File: src/rtl/ram_dq_arbiter_if.sv
// ram_dq_arbiter_if: bundles the request/grant/read-return signals of the two
// requesters, the clear control and the RAM pin group into one interface.
//   slave  : the arbiter view (takes requests, drives grants and RAM pins)
//   master : the client/RAM side view (drives requests, receives grants)
interface ram_dq_arbiter_if #(
    parameter int WIDTH   = 2,
    parameter int WIDTHAD = 14
);
    // requester A
    logic               ReqA;
    logic               WeA;
    logic [WIDTHAD-1:0] AddrA;
    logic [WIDTH-1:0]   DataA;
    logic               GntA;
    logic               RdValidA;
    logic [WIDTH-1:0]   RdDataA;
    // requester B
    logic               ReqB;
    logic               WeB;
    logic [WIDTHAD-1:0] AddrB;
    logic [WIDTH-1:0]   DataB;
    logic               GntB;
    logic               RdValidB;
    logic [WIDTH-1:0]   RdDataB;
    // clear sequencer
    logic               Clear;
    logic [WIDTH-1:0]   ClearVal;
    logic               Busy;
    // RAM pins
    logic [WIDTHAD-1:0] RamAddress;
    logic [WIDTH-1:0]   RamData;
    logic               RamWE;
    logic               RamClockEn;
    logic [WIDTH-1:0]   RamQ;

    modport slave (
        input  ReqA, WeA, AddrA, DataA,
        output GntA, RdValidA, RdDataA,
        input  ReqB, WeB, AddrB, DataB,
        output GntB, RdValidB, RdDataB,
        input  Clear, ClearVal,
        output Busy,
        output RamAddress, RamData, RamWE, RamClockEn,
        input  RamQ
    );

    modport master (
        output ReqA, WeA, AddrA, DataA,
        input  GntA, RdValidA, RdDataA,
        output ReqB, WeB, AddrB, DataB,
        input  GntB, RdValidB, RdDataB,
        output Clear, ClearVal,
        input  Busy,
        input  RamAddress, RamData, RamWE, RamClockEn,
        output RamQ
    );
endinterface

File: src/rtl/ram_dq_arbiter.sv
// ram_dq_arbiter: round-robin sharing of one RAM_DQ-style single-port RAM
// (registered address/data, unregistered Q) between requesters A and B, plus
// a clear sequencer that sweeps every word to a fill value.
// Ports:
//   Clock  - clock for this block and the RAM
//   Reset  - synchronous, active-high
//   bus    - ram_dq_arbiter_if.slave: requester A/B handshakes, Clear/
//            ClearVal/Busy, and the RAM Address/Data/WE/ClockEn/Q pins
module ram_dq_arbiter #(
    parameter int WIDTH    = 2,
    parameter int WIDTHAD  = 14,
    parameter int NUMWORDS = 16384
) (
    input  logic              Clock,
    input  logic              Reset,
    ram_dq_arbiter_if.slave   bus
);

    typedef enum logic {IDLE, CLEAR} state_t;

    localparam logic [WIDTHAD-1:0] LAST_ADDR = WIDTHAD'(NUMWORDS - 1);

    state_t             state_q, state_d;
    logic [WIDTHAD-1:0] cnt_q, cnt_d;
    logic [WIDTH-1:0]   fill_q, fill_d;
    logic               last_b_q, last_b_d;   // 1: B was granted last
    logic               rdv_a_q, rdv_a_d;
    logic               rdv_b_q, rdv_b_d;
    logic [WIDTHAD-1:0] addr_hold_q, addr_hold_d;
    logic [WIDTH-1:0]   data_hold_q, data_hold_d;

    logic               gnt_a, gnt_b;
    logic               ram_we, ram_ce;
    logic [WIDTHAD-1:0] ram_addr;
    logic [WIDTH-1:0]   ram_data;

    always_comb begin
        state_d  = state_q;
        cnt_d    = cnt_q;
        fill_d   = fill_q;
        last_b_d = last_b_q;
        rdv_a_d  = 1'b0;
        rdv_b_d  = 1'b0;
        gnt_a    = 1'b0;
        gnt_b    = 1'b0;
        ram_we   = 1'b0;
        ram_ce   = 1'b0;
        // With no access the address/data pins just keep their last drive,
        // which avoids needless toggling on the RAM inputs.
        ram_addr = addr_hold_q;
        ram_data = data_hold_q;

        if (state_q == IDLE) begin
            // A wins when alone, or on contention when B went last.
            if (bus.ReqA && (!bus.ReqB || last_b_q))
                gnt_a = 1'b1;
            else if (bus.ReqB)
                gnt_b = 1'b1;

            if (gnt_a) begin
                ram_addr = bus.AddrA;
                ram_data = bus.DataA;
                ram_we   = bus.WeA;
                ram_ce   = 1'b1;
                last_b_d = 1'b0;
                rdv_a_d  = !bus.WeA;
            end else if (gnt_b) begin
                ram_addr = bus.AddrB;
                ram_data = bus.DataB;
                ram_we   = bus.WeB;
                ram_ce   = 1'b1;
                last_b_d = 1'b1;
                rdv_b_d  = !bus.WeB;
            end

            // The Clear cycle itself still serves a request; the sweep
            // starts on the following cycle.
            if (bus.Clear) begin
                fill_d  = bus.ClearVal;
                cnt_d   = '0;
                state_d = CLEAR;
            end
        end else begin
            ram_addr = cnt_q;
            ram_data = fill_q;
            ram_we   = 1'b1;
            ram_ce   = 1'b1;
            if (cnt_q == LAST_ADDR) begin
                state_d = IDLE;
                cnt_d   = '0;
            end else begin
                cnt_d = cnt_q + WIDTHAD'(1);
            end
        end

        addr_hold_d = ram_addr;
        data_hold_d = ram_data;

        // Nothing may reach the RAM or the requesters while in reset.
        if (Reset) begin
            gnt_a  = 1'b0;
            gnt_b  = 1'b0;
            ram_we = 1'b0;
            ram_ce = 1'b0;
        end
    end

    always_ff @(posedge Clock) begin
        if (Reset) begin
            state_q     <= IDLE;
            cnt_q       <= '0;
            fill_q      <= '0;
            last_b_q    <= 1'b1;
            rdv_a_q     <= 1'b0;
            rdv_b_q     <= 1'b0;
            addr_hold_q <= '0;
            data_hold_q <= '0;
        end else begin
            state_q     <= state_d;
            cnt_q       <= cnt_d;
            fill_q      <= fill_d;
            last_b_q    <= last_b_d;
            rdv_a_q     <= rdv_a_d;
            rdv_b_q     <= rdv_b_d;
            addr_hold_q <= addr_hold_d;
            data_hold_q <= data_hold_d;
        end
    end

    assign bus.GntA       = gnt_a;
    assign bus.GntB       = gnt_b;
    assign bus.RdValidA   = rdv_a_q;
    assign bus.RdValidB   = rdv_b_q;
    // RAM Q is already one cycle behind the registered address, so it lines
    // up with the registered valid flag without further staging.
    assign bus.RdDataA    = bus.RamQ;
    assign bus.RdDataB    = bus.RamQ;
    assign bus.Busy       = (state_q == CLEAR);
    assign bus.RamAddress = ram_addr;
    assign bus.RamData    = ram_data;
    assign bus.RamWE      = ram_we;
    assign bus.RamClockEn = ram_ce;

endmodule

File: src/flat_wrapper.sv
// flat-port wrapper written by rule: the top's interface ports become plain ports
module ram_dq_arbiter_flat 
#(
    parameter int WIDTH    = 2,
    parameter int WIDTHAD  = 14,
    parameter int NUMWORDS = 16384
)
  (Clock, Reset, bus_ReqA, bus_WeA, bus_AddrA, bus_DataA, bus_GntA, bus_RdValidA, bus_RdDataA, bus_ReqB, bus_WeB, bus_AddrB, bus_DataB, bus_GntB, bus_RdValidB, bus_RdDataB, bus_Clear, bus_ClearVal, bus_Busy, bus_RamAddress, bus_RamData, bus_RamWE, bus_RamClockEn, bus_RamQ);
  ram_dq_arbiter_if #(.WIDTH(WIDTH), .WIDTHAD(WIDTHAD)) bus_i ();
  input  logic Clock;
  input  logic Reset;
  input wire logic [$bits(bus_i.ReqA)-1:0] bus_ReqA;
  input wire logic [$bits(bus_i.WeA)-1:0] bus_WeA;
  input wire logic [$bits(bus_i.AddrA)-1:0] bus_AddrA;
  input wire logic [$bits(bus_i.DataA)-1:0] bus_DataA;
  output wire logic [$bits(bus_i.GntA)-1:0] bus_GntA;
  output wire logic [$bits(bus_i.RdValidA)-1:0] bus_RdValidA;
  output wire logic [$bits(bus_i.RdDataA)-1:0] bus_RdDataA;
  input wire logic [$bits(bus_i.ReqB)-1:0] bus_ReqB;
  input wire logic [$bits(bus_i.WeB)-1:0] bus_WeB;
  input wire logic [$bits(bus_i.AddrB)-1:0] bus_AddrB;
  input wire logic [$bits(bus_i.DataB)-1:0] bus_DataB;
  output wire logic [$bits(bus_i.GntB)-1:0] bus_GntB;
  output wire logic [$bits(bus_i.RdValidB)-1:0] bus_RdValidB;
  output wire logic [$bits(bus_i.RdDataB)-1:0] bus_RdDataB;
  input wire logic [$bits(bus_i.Clear)-1:0] bus_Clear;
  input wire logic [$bits(bus_i.ClearVal)-1:0] bus_ClearVal;
  output wire logic [$bits(bus_i.Busy)-1:0] bus_Busy;
  output wire logic [$bits(bus_i.RamAddress)-1:0] bus_RamAddress;
  output wire logic [$bits(bus_i.RamData)-1:0] bus_RamData;
  output wire logic [$bits(bus_i.RamWE)-1:0] bus_RamWE;
  output wire logic [$bits(bus_i.RamClockEn)-1:0] bus_RamClockEn;
  input wire logic [$bits(bus_i.RamQ)-1:0] bus_RamQ;
  assign bus_i.ReqA = bus_ReqA;
  assign bus_i.WeA = bus_WeA;
  assign bus_i.AddrA = bus_AddrA;
  assign bus_i.DataA = bus_DataA;
  assign bus_GntA = bus_i.GntA;
  assign bus_RdValidA = bus_i.RdValidA;
  assign bus_RdDataA = bus_i.RdDataA;
  assign bus_i.ReqB = bus_ReqB;
  assign bus_i.WeB = bus_WeB;
  assign bus_i.AddrB = bus_AddrB;
  assign bus_i.DataB = bus_DataB;
  assign bus_GntB = bus_i.GntB;
  assign bus_RdValidB = bus_i.RdValidB;
  assign bus_RdDataB = bus_i.RdDataB;
  assign bus_i.Clear = bus_Clear;
  assign bus_i.ClearVal = bus_ClearVal;
  assign bus_Busy = bus_i.Busy;
  assign bus_RamAddress = bus_i.RamAddress;
  assign bus_RamData = bus_i.RamData;
  assign bus_RamWE = bus_i.RamWE;
  assign bus_RamClockEn = bus_i.RamClockEn;
  assign bus_i.RamQ = bus_RamQ;
  ram_dq_arbiter #(.WIDTH(WIDTH), .WIDTHAD(WIDTHAD), .NUMWORDS(NUMWORDS)) u_core (.Clock(Clock), .Reset(Reset), .bus(bus_i));
endmodule
File: config.mk
export PLATFORM = ihp-sg13g2
export DESIGN_NAME = ram_dq_arbiter_flat
export DESIGN_NICKNAME = d
export VERILOG_FILES = /design/src/rtl/ram_dq_arbiter_if.sv /design/src/rtl/ram_dq_arbiter.sv /design/src/flat_wrapper.sv
export SDC_FILE = /design/constraint.sdc
export NUM_CORES = 1
export LEC_CHECK = 0
export BUFFER_PORTS_ARGS = -buffer_cell sg13g2_buf_2
export CAP_MARGIN = 20
export CORE_AREA = 25 25 114 125
export CTS_CLUSTER_SIZE = 6
export DETAILED_ROUTE_END_ITERATION = 10
export DIE_AREA = 0 0 139 150
export PLACE_DENSITY = 0.74
export SLEW_MARGIN = 5
export SYNTH_ARGS = -nofsm -noshare
export SYNTH_HDL_FRONTEND = slang
export SYNTH_SLANG_ARGS = --single-unit
File: constraint.sdc
create_clock -name Clock -period 1.7 [get_ports Clock]
set_input_delay 0.255 -clock Clock [delete_from_list [all_inputs] [get_ports Clock]]
set_output_delay 0.255 -clock Clock [all_outputs]
set_load 0.05 [all_outputs]
==> results of run 1 <==
[state kept, by name, summed over array words and instances (netlist names)]
signal,count
u_core.addr_hold_q,14
u_core.cnt_q,14
u_core.data_hold_q,2
u_core.fill_q,2
u_core.bus.Busy,1
u_core.bus.RdValidA,1
u_core.bus.RdValidB,1
u_core.last_b_q,1
[area by class of cell]
type | count | area (µm²) | share of cell area
Multi-Input combinational cell | 218 | 2170 | 0.421
Sequential cell | 36 | 1760 | 0.342
Timing Repair Buffer | 92 | 795 | 0.154
Tie cell | 36 | 261 | 0.0507
Clock buffer | 9 | 131 | 0.0253
Clock inverter | 4 | 21.8 | 0.00422
Inverter | 2 | 10.9 | 0.00211
[metrics by stage]
stage	setup TNS [ns]	util	cells	instance area, µm²	worst slack [ns]
floorplan	0	-	317	4440	0.0630
global placement	0	0.573	382	4980	0.200
detailed placement	0	0.573	382	4980	0.172
CTS	0	0.591	395	5130	0.0440
global route	-0.0352	0.594	397	5150	-0.0188
finish	0	0.594	397	5150	0.112
[per-layer routing]
layer,up-vias,GRT usage,wire [µm]
Metal4,0,0,144
Metal2,939,0.168,5360
Metal3,22,0.0852,3680
Metal1,1188,-,-
Metal5,-,0,0
[cells by family after synthesis]
family | Yosys count | share of synthesized area
compound gates | 63 | 0.153
xor+xnor | 2 | 0.00694
buf+inv | 27 | 0.0581
flops | 36 | 0.422
mux | 10 | 0.0434
other cells | 1 | 0.00173
simple gates | 143 | 0.315
[cell usage after synthesis (3+ instances only)]
library cell | instances | share of area
a22oi_1 | 3 | 0.0078
nor2b_1 | 22 | 0.048
mux2_1 | 10 | 0.043
nor3_1 | 3 | 0.0065
or2_1 | 5 | 0.011
o21ai_1 | 35 | 0.076
nand2b_1 | 36 | 0.078
nand3_1 | 3 | 0.0065
dfrbpq_1 | 36 | 0.42
a221oi_1 | 12 | 0.042
nand2_1 | 16 | 0.028
nor2_1 | 27 | 0.047
buf_1 | 19 | 0.033
a21oi_1 | 13 | 0.028
and2_1 | 8 | 0.017
nand3b_1 | 17 | 0.052
[worst register-to-register path: cells and delay by family (launching register included)]
kind | cells | stage delay [ns]
and+or+nand+nor | 2 | 0.30
AOI/OAI and AO/OA | 2 | 0.29
DFF | 1 | 0.27
buffers and inverters | 2 | 0.27
[report_power, final]
part / internal (mW) / switching [mW]
combinational: 0.148 / 0.239
clock: 0.201 / 0.205
sequential: 1.19 / 0.0116
[worst paths after layout]
check,start,end,slack [ns],depth (start not counted)
min,bus_WeA,u_core.bus.RdValidA$_SDFF_PP0_,0.14,2
max reg2reg,u_core.last_b_q$_SDFFE_PP1P_,u_core.addr_hold_q[6]$_SDFF_PP0_,0.46,6
min reg2reg,u_core.fill_q[1]$_SDFFE_PP0P_,u_core.fill_q[1]$_SDFFE_PP0P_,0.31,2
max,u_core.last_b_q$_SDFFE_PP1P_,bus_RamAddress[5],0.11,5
[timing repair]
action	in CTS	in global routing
setup buffers	0	2
hold endpoints to repair	0	0
gates resized for setup	0	3
setup endpoints to repair	0	6
==> results.yml, run 1 <==
final_layout:
  fillers: 500
  layout_common_cells: "buf_2, nand2b_1, dfrbpq_1, tiehi, o21ai_1"
  n_antenna_cell: 0
  drive_gt1_frac: 0.191
  area_growth_pct: 23.2
  nets: 438
  layout_commonest_cell: "buf_2"
cts:
  cts_sinks: 36
  numCtsBuffers: 9
  cts_tree: "built"
  clock_latency_ns: 0.23
  clockBufferDepth: 2
  htreeDepth: 3
  clkTransAtPathRegs_ns: 0.04
  cts-root-buf: "buf_4"
  cts_hold_buffers: 0
global_routing:
  grt_pass1_vias: 2218
  grtUsageTotal: 0.0606
  grt_start_max_net_pins: 9
  antenna_found_initial: 0
  grt_pass1_wl_mm: 14.0
  grt_overflow_total: 0
run:
  cap_violations: 0
detailed_routing:
  postRouteAntennaNets: 0
  routed_wl_mm: 9.19
  num_vias: 2149
  vias_per_cell: 5.41
  dr.pass1.iters: 4
  drt_iter0_markers: 86
  post-route-drc-count: 0
  wl_per_cell_um: 23.1
setup_path:
  cpPeakStageDelay_ns: 0.27
  critPathKind: "reg2out"
  crit_chain: "and2_2 > buf_2 > o21ai_1 > a221oi_1 > buf_2"
  crit_top_cell: "buf_2"
  path_buf_inv: 2
  required_ns: 1.44
  critPathArrivalTime_ns: 1.33
  crit_path_top_delay_cell: "dfrbpq_1"
  crit_family: "buffers and inverters"
  end_kind: "primary output"
  start_kind: "flop"
  crit_fanout: 7
die:
  row_count: 26
  start_util: 0.482
  core_um2: 8680
  die_w_um: 139
  fp.dieH_um: 150
  dieArea_um2: 20900
  io_pins: 70
  nWellTaps: 0
sta:
  clock_skew_ns: 0.00555
  drv_fanout: 0
  slew_headroom: 0.872
  tightest_slew_ns: 0.321
  whs_ns: 0.139
  slew_viol_final: 0
  fmax_mhz: 630
  final-setup-viol-count: 0
  period_needed_ns: 1.59
  finalHoldViolations: 0
  final.period_utilization: 0.934
place:
  io_buffers: 63
  place_hpwl_mm: 7.39
  place.gp.congestion: 0.511
synthesis:
  yosysSeqAreaShare: 0.422
  ys_ff_latch: 36
  netlist_area_um2: 4180
  synth_area_per_cell_um2: 14.8
  syn_inst: 282
  yosys_most_used_dff: "dfrbpq_1"
  yosys_warnings: 1
  synth_cell_type_count: 27
outcome:
  status: "finished, final reports clean"
pwr:
  max-vdd-ir-drop_v: 0.00336
  powerDensity_nw_per_um2: 387
  power_mw: 2.00
  power.leakage_nw: 240
worst_hold_path:
  worstHoldPathType: "in2reg"
(Power assumes the default switching activity.)
==> run 2, diff against run 1 <==
==> constraint.sdc (replaced) <==
create_clock -name Clock -period 2 [get_ports Clock]
set_input_delay 0.3 -clock Clock [delete_from_list [all_inputs] [get_ports Clock]]
set_output_delay 0.3 -clock Clock [all_outputs]
set_load 0.05 [all_outputs]
==> run 2 against run 1 <==
Against the previous run: critical path depth unchanged; total power decreased by 15%; global-route usage increased by 0.063 points; final area decreased by 0.56%; register-to-register slack improved by 0.15 ns; utilization decreased by 0.33 points; final cell count decreased by 0.50%; via count increased by 3.3%; combinational power decreased by 16%; critical path type unchanged.
==> results.yml, run 2 (synthesis results as in run 1) <==
outcome:
  status: "finished, final reports clean"
setup_path:
  crit_family: "buffers and inverters"
  r2r_slack_ns: 0.61
  end_kind: "primary output"
  worstReg2RegEnd: "u_core.cnt_q[13]$_SDFFE_PP0P_"
  path_buf_inv: 2
  cpPeakStageDelay_ns: 0.24
  crit_fanout: 8
  crit_chain: "and2_1 > buf_1 > o21ai_1 > a221oi_1 > buf_2"
  critPathKind: "reg2out"
  critPathArrivalTime_ns: 1.34
  start_kind: "flop"
  reg2regPathDepth: 5
  crit_path_top_delay_cell: "dfrbpq_1"
  required_ns: 1.70
  r2r-start: "u_core.bus.Busy$_SDFF_PP0_"
detailed_routing:
  metal4RoutedLength_um: 115
  postRouteAntennaNets: 0
  vias_per_cell: 5.62
  post-route-drc-count: 0
  num_vias: 2219
  wl_per_cell_um: 23.2
  dr.pass1.iters: 4
  routed_wl_mm: 9.18
  drt_iter0_markers: 100
  metal3WireLength_mm: 3.76
  metal2_length_mm: 5.30
global_routing:
  grt_pass1_wl_mm: 14.2
  grtUsageTotal: 0.0612
  antenna_found_initial: 0
  grt_pass1_vias: 2234
  grt_overflow_total: 0
  grt_start_max_net_pins: 9
die:
  fp.dieH_um: 150
  nWellTaps: 0
  core_um2: 8680
  io_pins: 70
  start_util: 0.482
  row_count: 26
  dieArea_um2: 20900
  die_w_um: 139
sta:
  fmax_mhz: 610
  slew_headroom: 0.880
  drv_fanout: 0
  tightest_slew_ns: 0.301
  finalHoldViolations: 0
  period_needed_ns: 1.64
  fin_setup_tns_ns: 0
  final.period_utilization: 0.819
  final.setup.worst_slack_ns: 0.362
  rsz0062_at_grt: "no"
  slew_viol_final: 0
  clock_skew_ns: 0.00554
  final-setup-viol-count: 0
final_layout:
  nets: 436
  layout_commonest_cell: "buf_2"
  layout_common_cells: "buf_2, nand2b_1, dfrbpq_1, tiehi, o21ai_1"
  n_antenna_cell: 0
  area_growth_pct: 22.5
  drive_gt1_frac: 0.187
  finalNonFillerCells: 395
  fillers: 494
  final_cell_area_um2: 5130
  reg_top3: "u_core.addr_hold_q: 14 flops, u_core.cnt_q: 14 flops"
cts:
  clock_latency_ns: 0.23
  numCtsBuffers: 9
  cts_setup_buffers: 0
  cts_sinks: 36
  cts-root-buf: "buf_4"
  clockBufferDepth: 2
  htreeDepth: 3
  cts_tree: "built"
  cts_resized: 0
  clkTransAtPathRegs_ns: 0.04
  cts_hold_buffers: 0
pwr:
  swShare: 0.228
  combPwrFrac: 0.192
  clkPwrFrac: 0.203
  power.leakage_nw: 245
  power_mw: 1.69
  max-vdd-ir-drop_v: 0.00213
  p_seq_frac: 0.605
  p_sw_mw: 0.385
  internal_power_mw: 1.30
  powerDensity_nw_per_um2: 330
worst_hold_path:
  worstHoldPathType: "in2reg"
  min_to: "u_core.bus.RdValidB$_SDFF_PP0_"
  holdPathStages: 2
  hold_start: "bus_WeB"
place:
  dp.cells: 382
  place_hpwl_mm: 7.46
  dpl_cell_area_um2: 4970
  io_buffers: 63
  place.gp.congestion: 0.514
  preCtsSetupSlack_ns: 0.423
run:
  cap_violations: 0
-- run 2: cell types whose count changed in the layout (fill, tap and decap cells not counted) --
cell | previous run | this run
buf_2 | 62 | 63
buf_4 | 11 | 9
and2_1 | 7 | 8
and2_2 | 1 | 0
buf_1 | 28 | 27
-- run 2: area by class of cell --
cell class | instances | area [µm²] | area share
clock inverters | 4 | 21.8 | 0.00425
inverters | 2 | 10.9 | 0.00212
flip-flops and latches | 36 | 1760 | 0.344
repair buffers | 90 | 767 | 0.150
clock buffers | 9 | 131 | 0.0255
multi-input cells | 218 | 2170 | 0.423
tie cells | 36 | 261 | 0.0510
-- run 2: how the worst max path moves through the flow --
stage                     slack, ns                         start  cells past startpoint                        endpoint
after detailed placement       0.42                      bus_ReqA                      7              bus_RamAddress[13]
after global placement         0.46                      bus_ReqA                      6               bus_RamAddress[5]
after floorplan                0.36    u_core.bus.Busy$_SDFF_PP0_                      4  u_core.bus.RdValidB$_SDFF_PP0_
final                          0.36  u_core.last_b_q$_SDFFE_PP1P_                      5               bus_RamAddress[8]
after global routing           0.23  u_core.last_b_q$_SDFFE_PP1P_                      5              bus_RamAddress[10]
after CTS                      0.35  u_core.last_b_q$_SDFFE_PP1P_                      5              bus_RamAddress[10]
-- run 2: routing by layer --
metal,global-route usage,vias to the layer above,share of wire
Metal5,0,-,0
Metal3,0.0869,32,0.41
Metal2,0.169,1000,0.58
Metal4,0,0,0.013
Metal1,-,1187,-
-- run 2: power groups by stage --
stage          combinational, mW  clock (mW)  sequential (mW)
2_1_floorplan              0.239           0             1.03
3_3_place_gp               0.321           0             1.03
3_5_place_dp               0.324           0             1.03
4_1_cts                    0.325       0.351             1.02
5_1_grt                    0.353       0.387             1.02
6_report                   0.324       0.343             1.02
-- run 2: through the flow --
step / util / hold slack, ns
finish: 0.591 / 0.183
global placement: 0.573 / 0.289
floorplan: - / 0.268
global route: 0.591 / 0.159
detailed placement: 0.573 / 0.294
CTS: 0.591 / 0.174
